## src/rtl/fb_pkg.sv

```systemverilog
// fb_pkg: types and constants shared by the framebuffer scan-out path and
// the upstream framebuffer writer.
//   FB_ADDR_W / FB_DATA_W / FB_DEPTH : framebuffer geometry (4096 x 8)
//   fb_pix_t                         : one streamed byte plus its markers
//   fb_scan_state_e                  : scan-out sequencer states
//   fb_cnt_w()                       : counter width for a 0..n-1 range
package fb_pkg;

  localparam int FB_ADDR_W = 12;
  localparam int FB_DATA_W = 8;
  localparam int FB_DEPTH  = 4096;

  typedef struct packed {
    logic [FB_DATA_W-1:0] data;
    logic [1:0]           chan;
    logic                 sof;
    logic                 sol;
  } fb_pix_t;

  typedef enum logic [1:0] {
    ST_IDLE  = 2'd0,
    ST_ISSUE = 2'd1,
    ST_DRAIN = 2'd2
  } fb_scan_state_e;

  function automatic int fb_cnt_w(input int n);
    return (n > 1) ? $clog2(n) : 1;
  endfunction

endpackage

```

## src/rtl/fb_skid_fifo.sv

```systemverilog
// fb_skid_fifo: 2-entry valid/ready FIFO of fb_pix_t.
//   clk, rst_n : clock, asynchronous active-low reset
//   i_push     : write i_din (caller guarantees space)
//   i_din      : entry to write
//   i_pop      : consume head entry (ignored when empty)
//   o_dout     : head entry
//   o_valid    : FIFO not empty
//   o_count    : occupancy 0..2
module fb_skid_fifo
  import fb_pkg::*;
(
  input  logic       clk,
  input  logic       rst_n,
  input  logic       i_push,
  input  fb_pix_t    i_din,
  input  logic       i_pop,
  output fb_pix_t    o_dout,
  output logic       o_valid,
  output logic [1:0] o_count
);

  fb_pix_t    r_mem [2];
  logic       r_wr_ptr;
  logic       r_rd_ptr;
  logic [1:0] r_count;
  logic       w_pop;

  assign w_pop = i_pop && (r_count != 2'd0);

  always_ff @(posedge clk or negedge rst_n) begin
    if (!rst_n) begin
      r_mem    <= '{default: '0};
      r_wr_ptr <= 1'b0;
      r_rd_ptr <= 1'b0;
      r_count  <= 2'd0;
    end else begin
      if (i_push) begin
        r_mem[r_wr_ptr] <= i_din;
        r_wr_ptr        <= ~r_wr_ptr;
      end
      if (w_pop) begin
        r_rd_ptr <= ~r_rd_ptr;
      end
      case ({i_push, w_pop})
        2'b10:   r_count <= r_count + 2'd1;
        2'b01:   r_count <= r_count - 2'd1;
        default: r_count <= r_count;
      endcase
    end
  end

  assign o_dout  = r_mem[r_rd_ptr];
  assign o_valid = (r_count != 2'd0);
  assign o_count = r_count;

endmodule

```

## src/rtl/fb_scanout.sv

```systemverilog
// fb_scanout: reads a COLS x ROWS x CHANS frame from the framebuffer read
// port in raster order and streams it out as a valid/ready byte stream.
//   clkb       : clock (shared with framebuffer port B)
//   reset      : asynchronous active-low reset
//   start      : frame request, honoured only while busy=0
//   busy       : frame scan in progress
//   frame_done : one-cycle pulse after the final byte is accepted
//   addrb      : framebuffer read address (registered)
//   doutb      : framebuffer read data, one cycle after addrb is sampled
//   pix_*      : output stream (data, channel, start-of-frame/line, valid)
//   pix_ready  : consumer handshake
module fb_scanout
  import fb_pkg::*;
#(
  parameter int COLS      = 32,
  parameter int ROWS      = 32,
  parameter int CHANS     = 3,
  parameter int BASE_ADDR = 0
) (
  input  logic                 clkb,
  input  logic                 reset,
  input  logic                 start,
  output logic                 busy,
  output logic                 frame_done,
  output logic [FB_ADDR_W-1:0] addrb,
  input  logic [FB_DATA_W-1:0] doutb,
  output logic [FB_DATA_W-1:0] pix_data,
  output logic [1:0]           pix_chan,
  output logic                 pix_sof,
  output logic                 pix_sol,
  output logic                 pix_valid,
  input  logic                 pix_ready
);

  localparam int NBYTES = COLS * ROWS * CHANS;
  localparam int COL_W  = fb_cnt_w(COLS);
  localparam int ROW_W  = fb_cnt_w(ROWS);
  localparam logic [FB_ADDR_W-1:0] BASE = FB_ADDR_W'(BASE_ADDR);

  if (BASE_ADDR + NBYTES > FB_DEPTH) begin : g_bad_range
    $error("fb_scanout: BASE_ADDR + COLS*ROWS*CHANS exceeds framebuffer depth");
  end
  if (CHANS < 1 || CHANS > 4) begin : g_bad_chans
    $error("fb_scanout: CHANS must be 1..4");
  end

  fb_scan_state_e       r_state;
  logic [FB_ADDR_W-1:0] r_addr;
  logic [1:0]           r_chan;
  logic [COL_W-1:0]     r_col;
  logic [ROW_W-1:0]     r_row;
  logic                 r_busy;
  logic                 r_frame_done;
  // Read in flight through the framebuffer's registered output
  logic                 r_rd_vld;
  logic [1:0]           r_rd_chan;
  logic                 r_rd_sof;
  logic                 r_rd_sol;

  fb_pix_t              w_push_pix;
  fb_pix_t              w_head;
  logic                 w_fifo_valid;
  logic [1:0]           w_fifo_count;
  logic                 w_pop;
  logic [2:0]           w_pending;
  logic                 w_issue;
  logic                 w_chan_last;
  logic                 w_col_last;
  logic                 w_row_last;
  logic                 w_last;
  logic                 w_is_sol;
  logic                 w_is_sof;
  logic                 w_drain_done;

  assign w_pop = w_fifo_valid && pix_ready;

  // Bytes held or owed after this cycle: FIFO plus in-flight, minus the one
  // leaving now. Keeping this below 2 before issuing means a read can never
  // land on a full FIFO, whatever pix_ready does.
  assign w_pending = {1'b0, w_fifo_count} + {2'b00, r_rd_vld} - {2'b00, w_pop};
  assign w_issue   = (r_state == ST_ISSUE) && (w_pending < 3'd2);

  assign w_chan_last = (r_chan == 2'(CHANS - 1));
  assign w_col_last  = (r_col == COL_W'(COLS - 1));
  assign w_row_last  = (r_row == ROW_W'(ROWS - 1));
  assign w_last      = w_chan_last && w_col_last && w_row_last;
  assign w_is_sol    = (r_col == '0) && (r_chan == 2'd0);
  assign w_is_sof    = w_is_sol && (r_row == '0);

  // No reads are issued in DRAIN, so the final byte is the one popped while
  // it is the only byte left in the FIFO and nothing is in flight.
  assign w_drain_done = (r_state == ST_DRAIN) && w_pop &&
                        (w_fifo_count == 2'd1) && !r_rd_vld;

  assign w_push_pix = '{data: doutb, chan: r_rd_chan, sof: r_rd_sof, sol: r_rd_sol};

  always_ff @(posedge clkb or negedge reset) begin
    if (!reset) begin
      r_state      <= ST_IDLE;
      r_addr       <= BASE;
      r_chan       <= '0;
      r_col        <= '0;
      r_row        <= '0;
      r_busy       <= 1'b0;
      r_frame_done <= 1'b0;
      r_rd_vld     <= 1'b0;
      r_rd_chan    <= '0;
      r_rd_sof     <= 1'b0;
      r_rd_sol     <= 1'b0;
    end else begin
      r_frame_done <= 1'b0;
      r_rd_vld     <= w_issue;
      if (w_issue) begin
        r_rd_chan <= r_chan;
        r_rd_sof  <= w_is_sof;
        r_rd_sol  <= w_is_sol;
      end

      unique case (r_state)
        ST_IDLE: begin
          if (start) begin
            r_state <= ST_ISSUE;
            r_busy  <= 1'b1;
            r_addr  <= BASE;
            r_chan  <= '0;
            r_col   <= '0;
            r_row   <= '0;
          end
        end

        ST_ISSUE: begin
          if (w_issue) begin
            if (w_last) begin
              // addrb keeps the last issued address until the next start
              r_state <= ST_DRAIN;
            end else begin
              r_addr <= r_addr + 1'b1;
              if (w_chan_last) begin
                r_chan <= '0;
                if (w_col_last) begin
                  r_col <= '0;
                  r_row <= r_row + 1'b1;
                end else begin
                  r_col <= r_col + 1'b1;
                end
              end else begin
                r_chan <= r_chan + 1'b1;
              end
            end
          end
        end

        ST_DRAIN: begin
          if (w_drain_done) begin
            r_state      <= ST_IDLE;
            r_busy       <= 1'b0;
            r_frame_done <= 1'b1;
          end
        end

        default: r_state <= ST_IDLE;
      endcase
    end
  end

  fb_skid_fifo u_fifo (
    .clk     (clkb),
    .rst_n   (reset),
    .i_push  (r_rd_vld),
    .i_din   (w_push_pix),
    .i_pop   (w_pop),
    .o_dout  (w_head),
    .o_valid (w_fifo_valid),
    .o_count (w_fifo_count)
  );

  assign busy       = r_busy;
  assign frame_done = r_frame_done;
  assign addrb      = r_addr;
  assign pix_valid  = w_fifo_valid;
  assign pix_data   = w_head.data;
  assign pix_chan   = w_head.chan;
  assign pix_sof    = w_head.sof;
  assign pix_sol    = w_head.sol;

endmodule

```

## config.mk

```make
export PLATFORM = asap7
export DESIGN_NAME = fb_scanout
export DESIGN_NICKNAME = d
export VERILOG_FILES = /design/src/rtl/fb_pkg.sv /design/src/rtl/fb_skid_fifo.sv /design/src/rtl/fb_scanout.sv
export SDC_FILE = /design/constraint.sdc
export NUM_CORES = 1
export LEC_CHECK = 0
export ABC_AREA = 0
export BUFFER_PORTS_ARGS = -buffer_cell BUFx2_ASAP7_75t_R
export CAP_MARGIN = 20
export CORE_ASPECT_RATIO = 0.6
export CORE_MARGIN = 1
export CORE_UTILIZATION = 55
export CORNER = BC
export DETAILED_ROUTE_END_ITERATION = 10
export GPL_TIMING_DRIVEN = 0
export MAX_ROUTING_LAYER = M5
export PLACE_DENSITY = 0.77
export SETUP_SLACK_MARGIN = 30.0
export SYNTH_ARGS = -nofsm -noshare
export SYNTH_HDL_FRONTEND = slang
export SYNTH_SLANG_ARGS = --single-unit
```

## constraint.sdc

```tcl
# times in ps, capacitances in fF
create_clock -name clkb -period 230 [get_ports clkb]
set_input_delay 34.5 -clock clkb [delete_from_list [all_inputs] [get_ports clkb]]
set_output_delay 34.5 -clock clkb [all_outputs]
set_load 1 [all_outputs]
```

## asap7_excerpts/config.mk

```make
# From asap7/config.mk (excerpt)
# A value set with ?= is a default, which the design's own settings replace.
export DONT_USE_CELLS          = *x1p*_ASAP7* *xp*_ASAP7*
export DONT_USE_CELLS          += SDF* ICG*
export PLACE_DENSITY ?= 0.60
export MIN_ROUTING_LAYER       ?= M2
export MIN_CLK_ROUTING_LAYER   ?= M4
export MAX_ROUTING_LAYER       ?= M7
```

## asap7_excerpts/tech.lef

```lef
# From asap7/lef/asap7_tech_1x_201209.lef (excerpt)
LAYER M1
  TYPE ROUTING ;
  DIRECTION VERTICAL ;
  PITCH 0.036 ;
  WIDTH 0.018 ;
END M1
LAYER M2
  TYPE ROUTING ;
  DIRECTION HORIZONTAL ;
  WIDTH 0.018 ;
  PITCH 0.045 0.036 ;
END M2
LAYER M3
  TYPE ROUTING ;
  DIRECTION VERTICAL ;
  PITCH 0.036 ;
  WIDTH 0.018 ;
END M3
LAYER M4
  TYPE ROUTING ;
  DIRECTION HORIZONTAL ;
  PITCH 0.048 ;
  WIDTH 0.024 ;
END M4
LAYER M5
  TYPE ROUTING ;
  DIRECTION VERTICAL ;
  PITCH 0.048 ;
  WIDTH 0.024 ;
END M5
LAYER M6
  TYPE ROUTING ;
  DIRECTION HORIZONTAL ;
  PITCH 0.064 ;
  WIDTH 0.032 ;
END M6
LAYER M7
  TYPE ROUTING ;
  DIRECTION VERTICAL ;
  PITCH 0.064 ;
  WIDTH 0.032 ;
  TYPE ROUTING ;
  DIRECTION VERTICAL ;
END M7
# From asap7/lef/asap7sc7p5t_28_R_1x_220121a.lef (excerpt)
SITE asap7sc7p5t
  CLASS CORE ;
  SIZE 0.054 BY 0.270 ;
END asap7sc7p5t
```

## asap7_excerpts/setRC.tcl

```tcl
# From asap7/setRC.tcl (excerpt)
# Resistance in kohm and capacitance in fF, per um of wire. Final timing uses extracted values instead.
set_layer_rc -layer M2 -resistance 4.62311E-02 -capacitance 1.84542E-01
set_layer_rc -layer M3 -resistance 3.63251E-02 -capacitance 1.53955E-01
set_layer_rc -layer M4 -resistance 2.03083E-02 -capacitance 1.89434E-01
set_layer_rc -layer M5 -resistance 1.93005E-02 -capacitance 1.71593E-01
set_layer_rc -layer M6 -resistance 1.18619E-02 -capacitance 1.76146E-01
set_layer_rc -layer M7 -resistance 1.25311E-02 -capacitance 1.47030E-01
set_wire_rc -signal -resistance 3.23151E-02 -capacitance 1.73323E-01
set_wire_rc -clock -resistance 5.13971E-02 -capacitance 1.44549E-01
```

## asap7_excerpts/cells.lib

```liberty
/* Excerpt of the cell library that the flow read, with its values unchanged. It holds, for a
   selection of cell families, the type with the most instances after synthesis. It also covers part
   of the worst setup path after synthesis. Some of that path's arcs have their delay table, with
   only the index points near the path's slews and loads. Where several tables fit an arc's edges,
   the slowest sets its delay; tables that set no delay on this path are left out. All files have
   the units and conditions of the first. Other cells, attributes and tables are omitted. */
/* asap7/lib/NLDM/asap7sc7p5t_AO_RVT_FF_nldm_211120.lib.gz */
library (asap7sc7p5t_AO_RVT_FF_nldm_211120) {
  delay_model : table_lookup;
  capacitive_load_unit (1,ff);
  leakage_power_unit : "1pW";
  time_unit : "1ps";
  voltage_unit : "1V";
  nom_temperature : 0;
  nom_voltage : 0.77;
  operating_conditions (PVT_0P77V_0C) {
    process : 1;
    temperature : 0;
    voltage : 0.77;
  }
  cell (AO21x1_ASAP7_75t_R) {
    area : 0.08748;
    leakage_power () {
      value : 82.0151;
    }
    pin (Y) {
      direction : output;
      function : "(A1 * A2) + (B)";
    }
    pin (A1) {
      direction : input;
      capacitance : 0.620008;
    }
    pin (A2) {
      direction : input;
      capacitance : 0.634173;
    }
    pin (B) {
      direction : input;
      capacitance : 0.634463;
    }
  }
}
/* asap7/lib/NLDM/asap7sc7p5t_INVBUF_RVT_FF_nldm_220122.lib.gz */
library (asap7sc7p5t_INVBUF_RVT_FF_nldm_211120) {
  lu_table_template (delay_template_7x7_x1) {
    variable_1 : input_net_transition;
    variable_2 : total_output_net_capacitance;
  }
  cell (BUFx6f_ASAP7_75t_R) {
    area : 0.1458;
    pin (Y) {
      direction : output;
      function : "A";
      timing () {
        related_pin : "A";
        timing_sense : positive_unate;
        timing_type : combinational;
        cell_fall (delay_template_7x7_x1) {
          index_1 ("20, 40");
          index_2 ("2.88, 5.76");
          values ( \
            "16.4406, 18.0847", \
            "20.8547, 22.59" \
          );
        }
      }
    }
    pin (A) {
      direction : input;
      capacitance : 1.33316;
    }
  }
  cell (INVx1_ASAP7_75t_R) {
    area : 0.04374;
    leakage_power () {
      value : 32.6162;
    }
    pin (Y) {
      direction : output;
      function : "!A";
    }
    pin (A) {
      direction : input;
      capacitance : 0.683716;
    }
  }
}
/* asap7/lib/NLDM/asap7sc7p5t_OA_RVT_FF_nldm_211120.lib.gz */
library (asap7sc7p5t_OA_RVT_FF_nldm_211120) {
  lu_table_template (delay_template_7x7_x1) {
    variable_1 : input_net_transition;
    variable_2 : total_output_net_capacitance;
  }
  cell (OA211x2_ASAP7_75t_R) {
    area : 0.11664;
    pin (Y) {
      direction : output;
      function : "(A1 * B * C) + (A2 * B * C)";
      timing () {
        related_pin : "C";
        timing_sense : positive_unate;
        timing_type : combinational;
        when : "(A1 * A2 * B)";
        cell_fall (delay_template_7x7_x1) {
          index_1 ("5, 10");
          index_2 ("1.44, 2.88, 5.76");
          values ( \
            "27.1437, 30.0481, 34.6625", \
            "28.6706, 31.5883, 36.2155" \
          );
        }
      }
    }
    pin (A1) {
      direction : input;
      capacitance : 0.541166;
    }
    pin (A2) {
      direction : input;
      capacitance : 0.570419;
    }
    pin (B) {
      direction : input;
      capacitance : 0.437017;
    }
    pin (C) {
      direction : input;
      capacitance : 0.447261;
    }
  }
  cell (OA21x2_ASAP7_75t_R) {
    area : 0.10206;
    leakage_power () {
      value : 118.393;
    }
    pin (Y) {
      direction : output;
      function : "(A1 * B) + (A2 * B)";
    }
    pin (A1) {
      direction : input;
      capacitance : 0.618357;
    }
    pin (A2) {
      direction : input;
      capacitance : 0.64849;
    }
    pin (B) {
      direction : input;
      capacitance : 0.636321;
    }
  }
  cell (OAI22x1_ASAP7_75t_R) {
    area : 0.1458;
    pin (Y) {
      direction : output;
      function : "(!A1 * !A2) + (!B1 * !B2)";
      timing () {
        related_pin : "B1";
        timing_sense : negative_unate;
        timing_type : combinational;
        when : "(A1 * A2 * !B2)";
        cell_rise (delay_template_7x7_x1) {
          index_1 ("10, 20");
          index_2 ("0.72, 1.44, 2.88");
          values ( \
            "10.254, 12.1332, 15.8606", \
            "12.2839, 14.3653, 18.1812" \
          );
        }
      }
    }
    pin (A1) {
      direction : input;
      capacitance : 1.19764;
    }
    pin (A2) {
      direction : input;
      capacitance : 1.33519;
    }
    pin (B1) {
      direction : input;
      capacitance : 1.10439;
    }
    pin (B2) {
      direction : input;
      capacitance : 1.24926;
    }
  }
}
/* asap7/lib/NLDM/asap7sc7p5t_SIMPLE_RVT_FF_nldm_211120.lib.gz */
library (asap7sc7p5t_SIMPLE_RVT_FF_nldm_250407) {
  lu_table_template (delay_template_7x7) {
    variable_1 : input_net_transition;
    variable_2 : total_output_net_capacitance;
  }
  cell (NAND2x1_ASAP7_75t_R) {
    area : 0.08748;
    cell_leakage_power : 73.0228;
    leakage_power () {
      value : 73.0228;
    }
    pin (Y) {
      direction : output;
      function : "(!A) + (!B)";
    }
    pin (A) {
      direction : input;
      capacitance : 1.07898;
    }
    pin (B) {
      direction : input;
      capacitance : 1.08055;
    }
  }
  cell (OR5x2_ASAP7_75t_R) {
    area : 0.13122;
    pin (Y) {
      direction : output;
      function : "(A) + (B) + (C) + (D) + (E)";
      timing () {
        related_pin : "D";
        timing_sense : positive_unate;
        timing_type : combinational;
        cell_fall (delay_template_7x7) {
          index_1 ("20, 40");
          index_2 ("1.44, 2.88, 5.76");
          values ( \
            "40.8658, 44.4456, 50.171", \
            "43.7993, 47.3673, 53.0912" \
          );
        }
      }
    }
    pin (A) {
      direction : input;
      capacitance : 0.567263;
    }
    pin (B) {
      direction : input;
      capacitance : 0.522543;
    }
    pin (C) {
      direction : input;
      capacitance : 0.520554;
    }
    pin (D) {
      direction : input;
      capacitance : 0.52043;
    }
    pin (E) {
      direction : input;
      capacitance : 0.562403;
    }
  }
}
/* asap7/lib/NLDM/asap7sc7p5t_SEQ_RVT_FF_nldm_220123.lib */
library (asap7sc7p5t_SEQ_RVT_FF_nldm_220123) {
  lu_table_template (delay_template_7x7) {
    variable_1 : input_net_transition;
    variable_2 : total_output_net_capacitance;
  }
  cell (DFFASRHQNx1_ASAP7_75t_R) {
    area : 0.37908;
    leakage_power () {
      value : 190.671;
    }
    pin (QN) {
      direction : output;
      function : "IQN";
      timing () {
        related_pin : "CLK";
        timing_sense : non_unate;
        timing_type : rising_edge;
        cell_fall (delay_template_7x7) {
          index_1 ("5, 10, 20");
          index_2 ("2.88, 5.76");
          values ( \
            "46.7566, 56.3899", \
            "48.2945, 57.9249", \
            "51.0991, 60.73" \
          );
        }
      }
    }
    pin (CLK) {
      direction : input;
      capacitance : 0.503152;
    }
    pin (D) {
      direction : input;
      capacitance : 0.623429;
    }
    pin (RESETN) {
      direction : input;
      capacitance : 0.802909;
    }
    pin (SETN) {
      direction : input;
      capacitance : 1.16446;
    }
    ff (IQN,IQNN) {
      clear : "!SETN";
      clocked_on : "CLK";
      next_state : "!D";
      preset : "!RESETN";
    }
  }
}
```

# Word-level counts from Yosys, hierarchy flattened
# Index checks and enable logic that the tools add are counted.
# totals
ff_bits,61
output_inout_bits,27
# classes
n_mux,37
n_reduce_logical,25
n_addsub,8
order_cmp,4
n_eq_ne,15
n_bitwise,4
# op_table
operator,n
$mux 12,7
$mux 5,9
$bwmux 24,1
$pmux 12 s2,1
$pmux 5 s2,2
$mux 2,8
$ne 2x2->1 const B,7
$add 12x1->12 const B,1
$demux 12 s1,1
$logic_and 1x1->1,11
$add 5x1->5 const B,2
$eq 5x5->1 const B,2
$logic_not 5->1,2
$pmux 2 s2,2
$reduce_and 4->1,2
$reduce_bool 2->1,4
$eq 2x1->1 const B,3
$eq 2x2->1 const B,3
$pmux 2 s3,1
$reduce_and 6->1,1
$reduce_and 5->1,1
$add 2x1->2 const B,2
$ge 2x2->1 const B,2
$logic_not 2->1,2
11 further kinds,16

# Logic depth before layout (Yosys ltp)
# logic_depth
word_depth,7
ltp_mapped,7
ltp_nobuf,6

# Cells and area by module
# A second synthesis with hierarchy kept.
# hier_totals
cells_unflattened,367
hier_area_um2,51.234
# modules_own_cells
mod,area_each_um2,cells_each,instances,seq_area_each_um2
fb_scanout,30.618,225,1,12.510
fb_skid_fifo,20.616,142,1,10.614

# Least setup slack after synthesis
# OpenSTA, ideal clock, no wires.
# synth_path
kind,register to register
start,reg r_col[0]
end,reg r_row[2]
period_less_slack_ps,217.6
path_slack_ps,12.4
t_arrival_ps,202.2
stages_incl_launch_ff,6
required_ps,214.6
setup_ps,15.4
path_cell_list,DFFASRHQNx1 OR5x1 OR5x2 BUFx6f OA211x2 OAI22x1
# synth_between
elab_chain_cells,5
# synth_lines
element,line_no,text
"start, declared",fb_scanout.sv:50,logic [COL_W-1:0] r_col;
"start signal, assigned",fb_scanout.sv:144,r_col <= r_col + 1'b1;
$eq 5x5->1 *,fb_scanout.sv:84,assign w_col_last = (r_col == COL_W'(COLS - 1));
$logic_and 1x1->1 (2 in a row),fb_scanout.sv:86,assign w_last = w_chan_last && w_col_last && w_row_last;
$ne 2x2->1 (no source line),n/a,
$reduce_and 6->1 (no source line) *,n/a,
"end signal, assigned",fb_scanout.sv:142,r_row <= r_row + 1'b1;
"end, declared",fb_scanout.sv:51,logic [ROW_W-1:0] r_row;
# Every way passes the cells marked *; elsewhere a longest branch is shown, timed or not.
# A chain may end at the register's enable or synchronous reset.

# Worst setup path in the final report
# layout_path
start,reg r_col[2]
end,reg r_row[2]
# The elaborated chain is that of the path after synthesis.

# Cells and area after synthesis, for the excerpt's cell types
# synth_cells_by_type
cell_type,n,total_area_um2
DFFASRHQNx1,61,23.124
INVx1,54,2.362
NAND2x1,34,2.974
OA21x2,31,3.164
AO21x1,30,2.624
OA211x2,6,0.700
OAI22x1,4,0.583
BUFx6f,3,0.437
OR5x2,1,0.131
types not in the excerpt (27),121,12.101
total,345,48.201

# Slew, load and delay along the worst setup path after synthesis
# OpenSTA, ideal clock, no wires.
# synth_launch
kind,register to register
launch_clk_at_ps,0.0
# synth_arcs
cell_type,pins,edge_in_out,in_slew_ps,load_cap_fF,arc_delay_ps
DFFASRHQNx1,CLK to QN,rise to fall,0.0,4.36,50.2
OR5x1,E to Y,fall to fall,33.8,3.74,46.3
OR5x2,D to Y,fall to fall,26.9,4.98,49.6
BUFx6f,A to Y,fall to fall,23.6,5.05,18.5
OA211x2,C to Y,fall to fall,8.2,1.10,27.4
OAI22x1,B1 to Y,fall to rise,10.4,0.62,10.1
# synth_capture
t_arrival_ps,202.2
required_ps,214.6
path_slack_ps,12.4

==> key figures <==
Run status
  – Status: finished, final reports clean

Critical path
  – CP Launch Type: flip-flop
  – Crit end category: flip-flop
  – Worst-path fanout max: 10
  – Setup CP Type: reg -> reg
  – Critical path arrival: 244 ps
  – WP data required: 261 ps

Hold path
  – Worst Hold Class: in -> reg

CTS
  – TritonCTS clock tree: built
  – Clock buffer depth: 2
  – H-tree depth: 3
  – CTS Root Cell: BUFx4
  – Total CTS buffers: 9
  – Clk slew on worst S/H paths: 16 ps
  – Worst-Skew Late Latency: 46 ps
  – CTS Sinks: 61

Route
  – WL/cell: 1.88 um
  – TritonRoute pass-1 iters: 4
  – First DRT Iteration DRCs: 75
  – DRT Wirelength: 1.04 mm
  – M2 WL: 392 um
  – DRC: 0
  – DR vias/cell: 6.78
  – M4 wire len: ~140 um
  – Detail Route Antenna Nets: 0
  – Top Metal Used: M5
  – M3 WL post-DR: 480 um
  – Vias: approximately 3800

Place
  – Placed Cells incl. Taps: 495
  – Routability Congestion: 0.607
  – I/O Buffers: 38
  – Dpl hpwl: approximately 680 um

Timing
  – Final Setup Violations: 0
  – RSZ-0062 raised after global routing: true
  – Worst relative slew slack: 30.2%
  – Final worst-path cycle share: 92.6%
  – Post-Route Setup TNS: 0 ps
  – Clk_skew: 3.38 ps
  – Fmax: 4.69 GHz
  – Hold Fails Final Rpt: 0
  – Worst-margin pin slew: 223 ps
  – Final min period: 213 ps
  – Fin. max-slew vios: 0
  – Hold slack: between 2 and 2.5 ps

Floorplanning
  – Std cell rows: 26
  – Starting Density: between 50% and 60%
  – Die height: 9.25 um
  – Die width: 14.1 um
  – Total core area: ~85 um2
  – Die area: 130 um2
  – # IOs: 39

Layout
  – # fillers: 435
  – Share of cells above drive strength 1: 37.9%
  – ANT cells: 0
  – Finished Layout Cells: 553
  – Most frequent cells in the layout: DFFASRHQNx1, TIEHIx1, INVx1
  – Area growth syn-to-layout: 28.9%
  – Sequential cell area: 23.1 um2
  – Fin util: between 70 and 80%
  – Final net count: 510
  – Multi-input logic area: between 20 and 25 um2

Global routing
  – First-pass GRT wire length: 1.59 mm
  – Congestion Overflow GR: 0
  – Vias in the first global route: 3309
  – Pin count of the biggest net entering global routing: slightly above 60
  – Total GRT Usage: approximately an eighth

Logic synthesis
  – Synth Instances: 345
  – Yosys warnings: 1
  – Syn_area_per_cell: 0.140 um2
  – Mapped cell area: 48.2 um2
  – Yosys cell types: 36
  – Seq/Total Area, Yosys: 48.0%
  – FF+latch count, synth: around 60

Power
  – Logic pwr share: 57.3%
  – Leakage: around 33 nW
  – Clock share of power: 12.2%
  – Peak VDD IR: 7890 uV
  – Part of the power in registers: 30.5%
  – Pwr/cell area: 37700 mW/mm2
  – Cell Int Power: 1.44 mW
  – Switching part of the total: 38.6%
  – Total net switching power: around 900 uW

Flow run
  – Max-Cap Viols: 0
[synthesized netlist by cell type (all sizes together)]
library cell  instances  area, um2
NOR3                  1      0.160
AND4                  7      0.729
OAI22                 4      0.583
TIEHI                 1     0.0437
OR5                   5      0.598
AND3                 15       1.31
OA211                 6      0.700
OR4                   8      0.860
OA31                  1      0.219
AO21                 30       2.62
NAND2                34       2.97
NAND3                 2      0.321
AND2                  9      0.787
XNOR2                 2      0.321
AO221                 2      0.306
AOI21                 4      0.467
OA21                 31       3.16
NOR2                 23       2.01
OA22                  1      0.146
AOI211                1      0.175
OAI21                 9       1.05
OR2                   5      0.437
OR3                  10      0.904
DFFASRHQN            61       23.1
BUF                  16       1.40
INV                  54       2.36
AO22                  1      0.146
XOR2                  1      0.160
AO32                  1      0.117
[repair_timing]
item / 4_1_cts / 5_1_grt
hold buffers: 0 / 2
gates resized for setup: 10 / 26
setup buffers: 23 / 17
endpoints found under the hold margin: 0 / 3
gates cloned: 0 / 2
setup endpoints to repair: 37 / 32
pin swaps: 7 / 14
[through the flow]
stage | total power [mW] | worst slack, ps | cell area, um2
3_5_place_dp | 1.80 | 2.71 | 55.2
2_1_floorplan | 1.59 | 16.5 | 51.0
4_1_cts | 2.18 | 20.0 | 59.0
3_3_place_gp | 1.78 | 2.72 | 55.2
6_report | 2.34 | 16.9 | 62.1
5_1_grt | 2.41 | 13.7 | 62.1
[path summary, 6_finish.rpt]
path                            from          endpoint  slack [ps]  depth (start not counted)
max reg2reg                 r_col[2]          r_row[2]          17                          5
min in group asynchronous      reset          r_col[0]          22                          1
min                         doutb[4]  u_fifo.r_mem[20]           2                          2
max                         r_col[2]          r_row[2]          17                          5
min reg2reg                addrb[11]         addrb[11]          39                          1
max in group asynchronous      reset  u_fifo.r_mem[20]         155                          1
[kinds of logic (layout without fill, tap and decap cells)]
logic type / after synthesis / after routing / share of synthesized area, %
AND/OR/NAND/NOR: 119 / 119 / 23.0
AO/OA/AOI/OAI: 91 / 91 / 20.1
buffers and inverters: 70 / 166 / 7.80
flip-flops: 61 / 61 / 48.0
XOR/XNOR: 3 / 3 / 0.998
other: 1 / 61 / 0.0907
[power by group through the flow]
| stage | Sequential (mW) | Combinational (mW) | Clock (mW) |
|---|---|---|---|
| floorplan | 0.728 | 0.859 | 0 |
| global placement | 0.745 | 1.04 | 0 |
| detailed placement | 0.748 | 1.05 | 0 |
| CTS | 0.709 | 1.19 | 0.286 |
| global route | 0.722 | 1.39 | 0.298 |
| finish | 0.714 | 1.34 | 0.285 |
[per-layer routing]
| metal | track usage, % | up-vias |
|---|---|---|
| M7 | - | - |
| M6 | - | 0 |
| M5 | 2.19 | 0 |
| M4 | 3.47 | 34 |
| M3 | 16.3 | 287 |
| M2 | 25.1 | 2037 |
| M1 | - | 1393 |
[area by class of cell]
cell class | count | share of cell area [%]
inverter | 54 | 3.85
timing repair buffer | 82 | 11.2
multi-input combinational | 213 | 35.7
tie | 61 | 4.30
clock buffer | 13 | 2.28
sequential | 61 | 37.2
clock inverter | 1 | 0.141
tap | 52 | 2.44
buffer | 16 | 2.89
[state kept, by name (all words and copies together), names as in the netlist]
name,count
frame_done,1
r_state,2
busy,1
u_fifo.o_count,2
r_chan,2
u_fifo.r_rd_ptr,1
u_fifo.r_mem,24
r_rd_sof,1
r_rd_chan,2
u_fifo.r_wr_ptr,1
r_col,5
r_rd_vld,1
r_rd_sol,1
addrb,12
r_row,5
[critical path, cell delays in order, from the launching register on]
cell	delay, ps
DFFASRHQNx1	47
OR5x1	37
OR5x2	51
BUFx6f	20
OA211x2	28
OAI22x1	11
No activity file was read; power rests on OpenSTA's default activity.
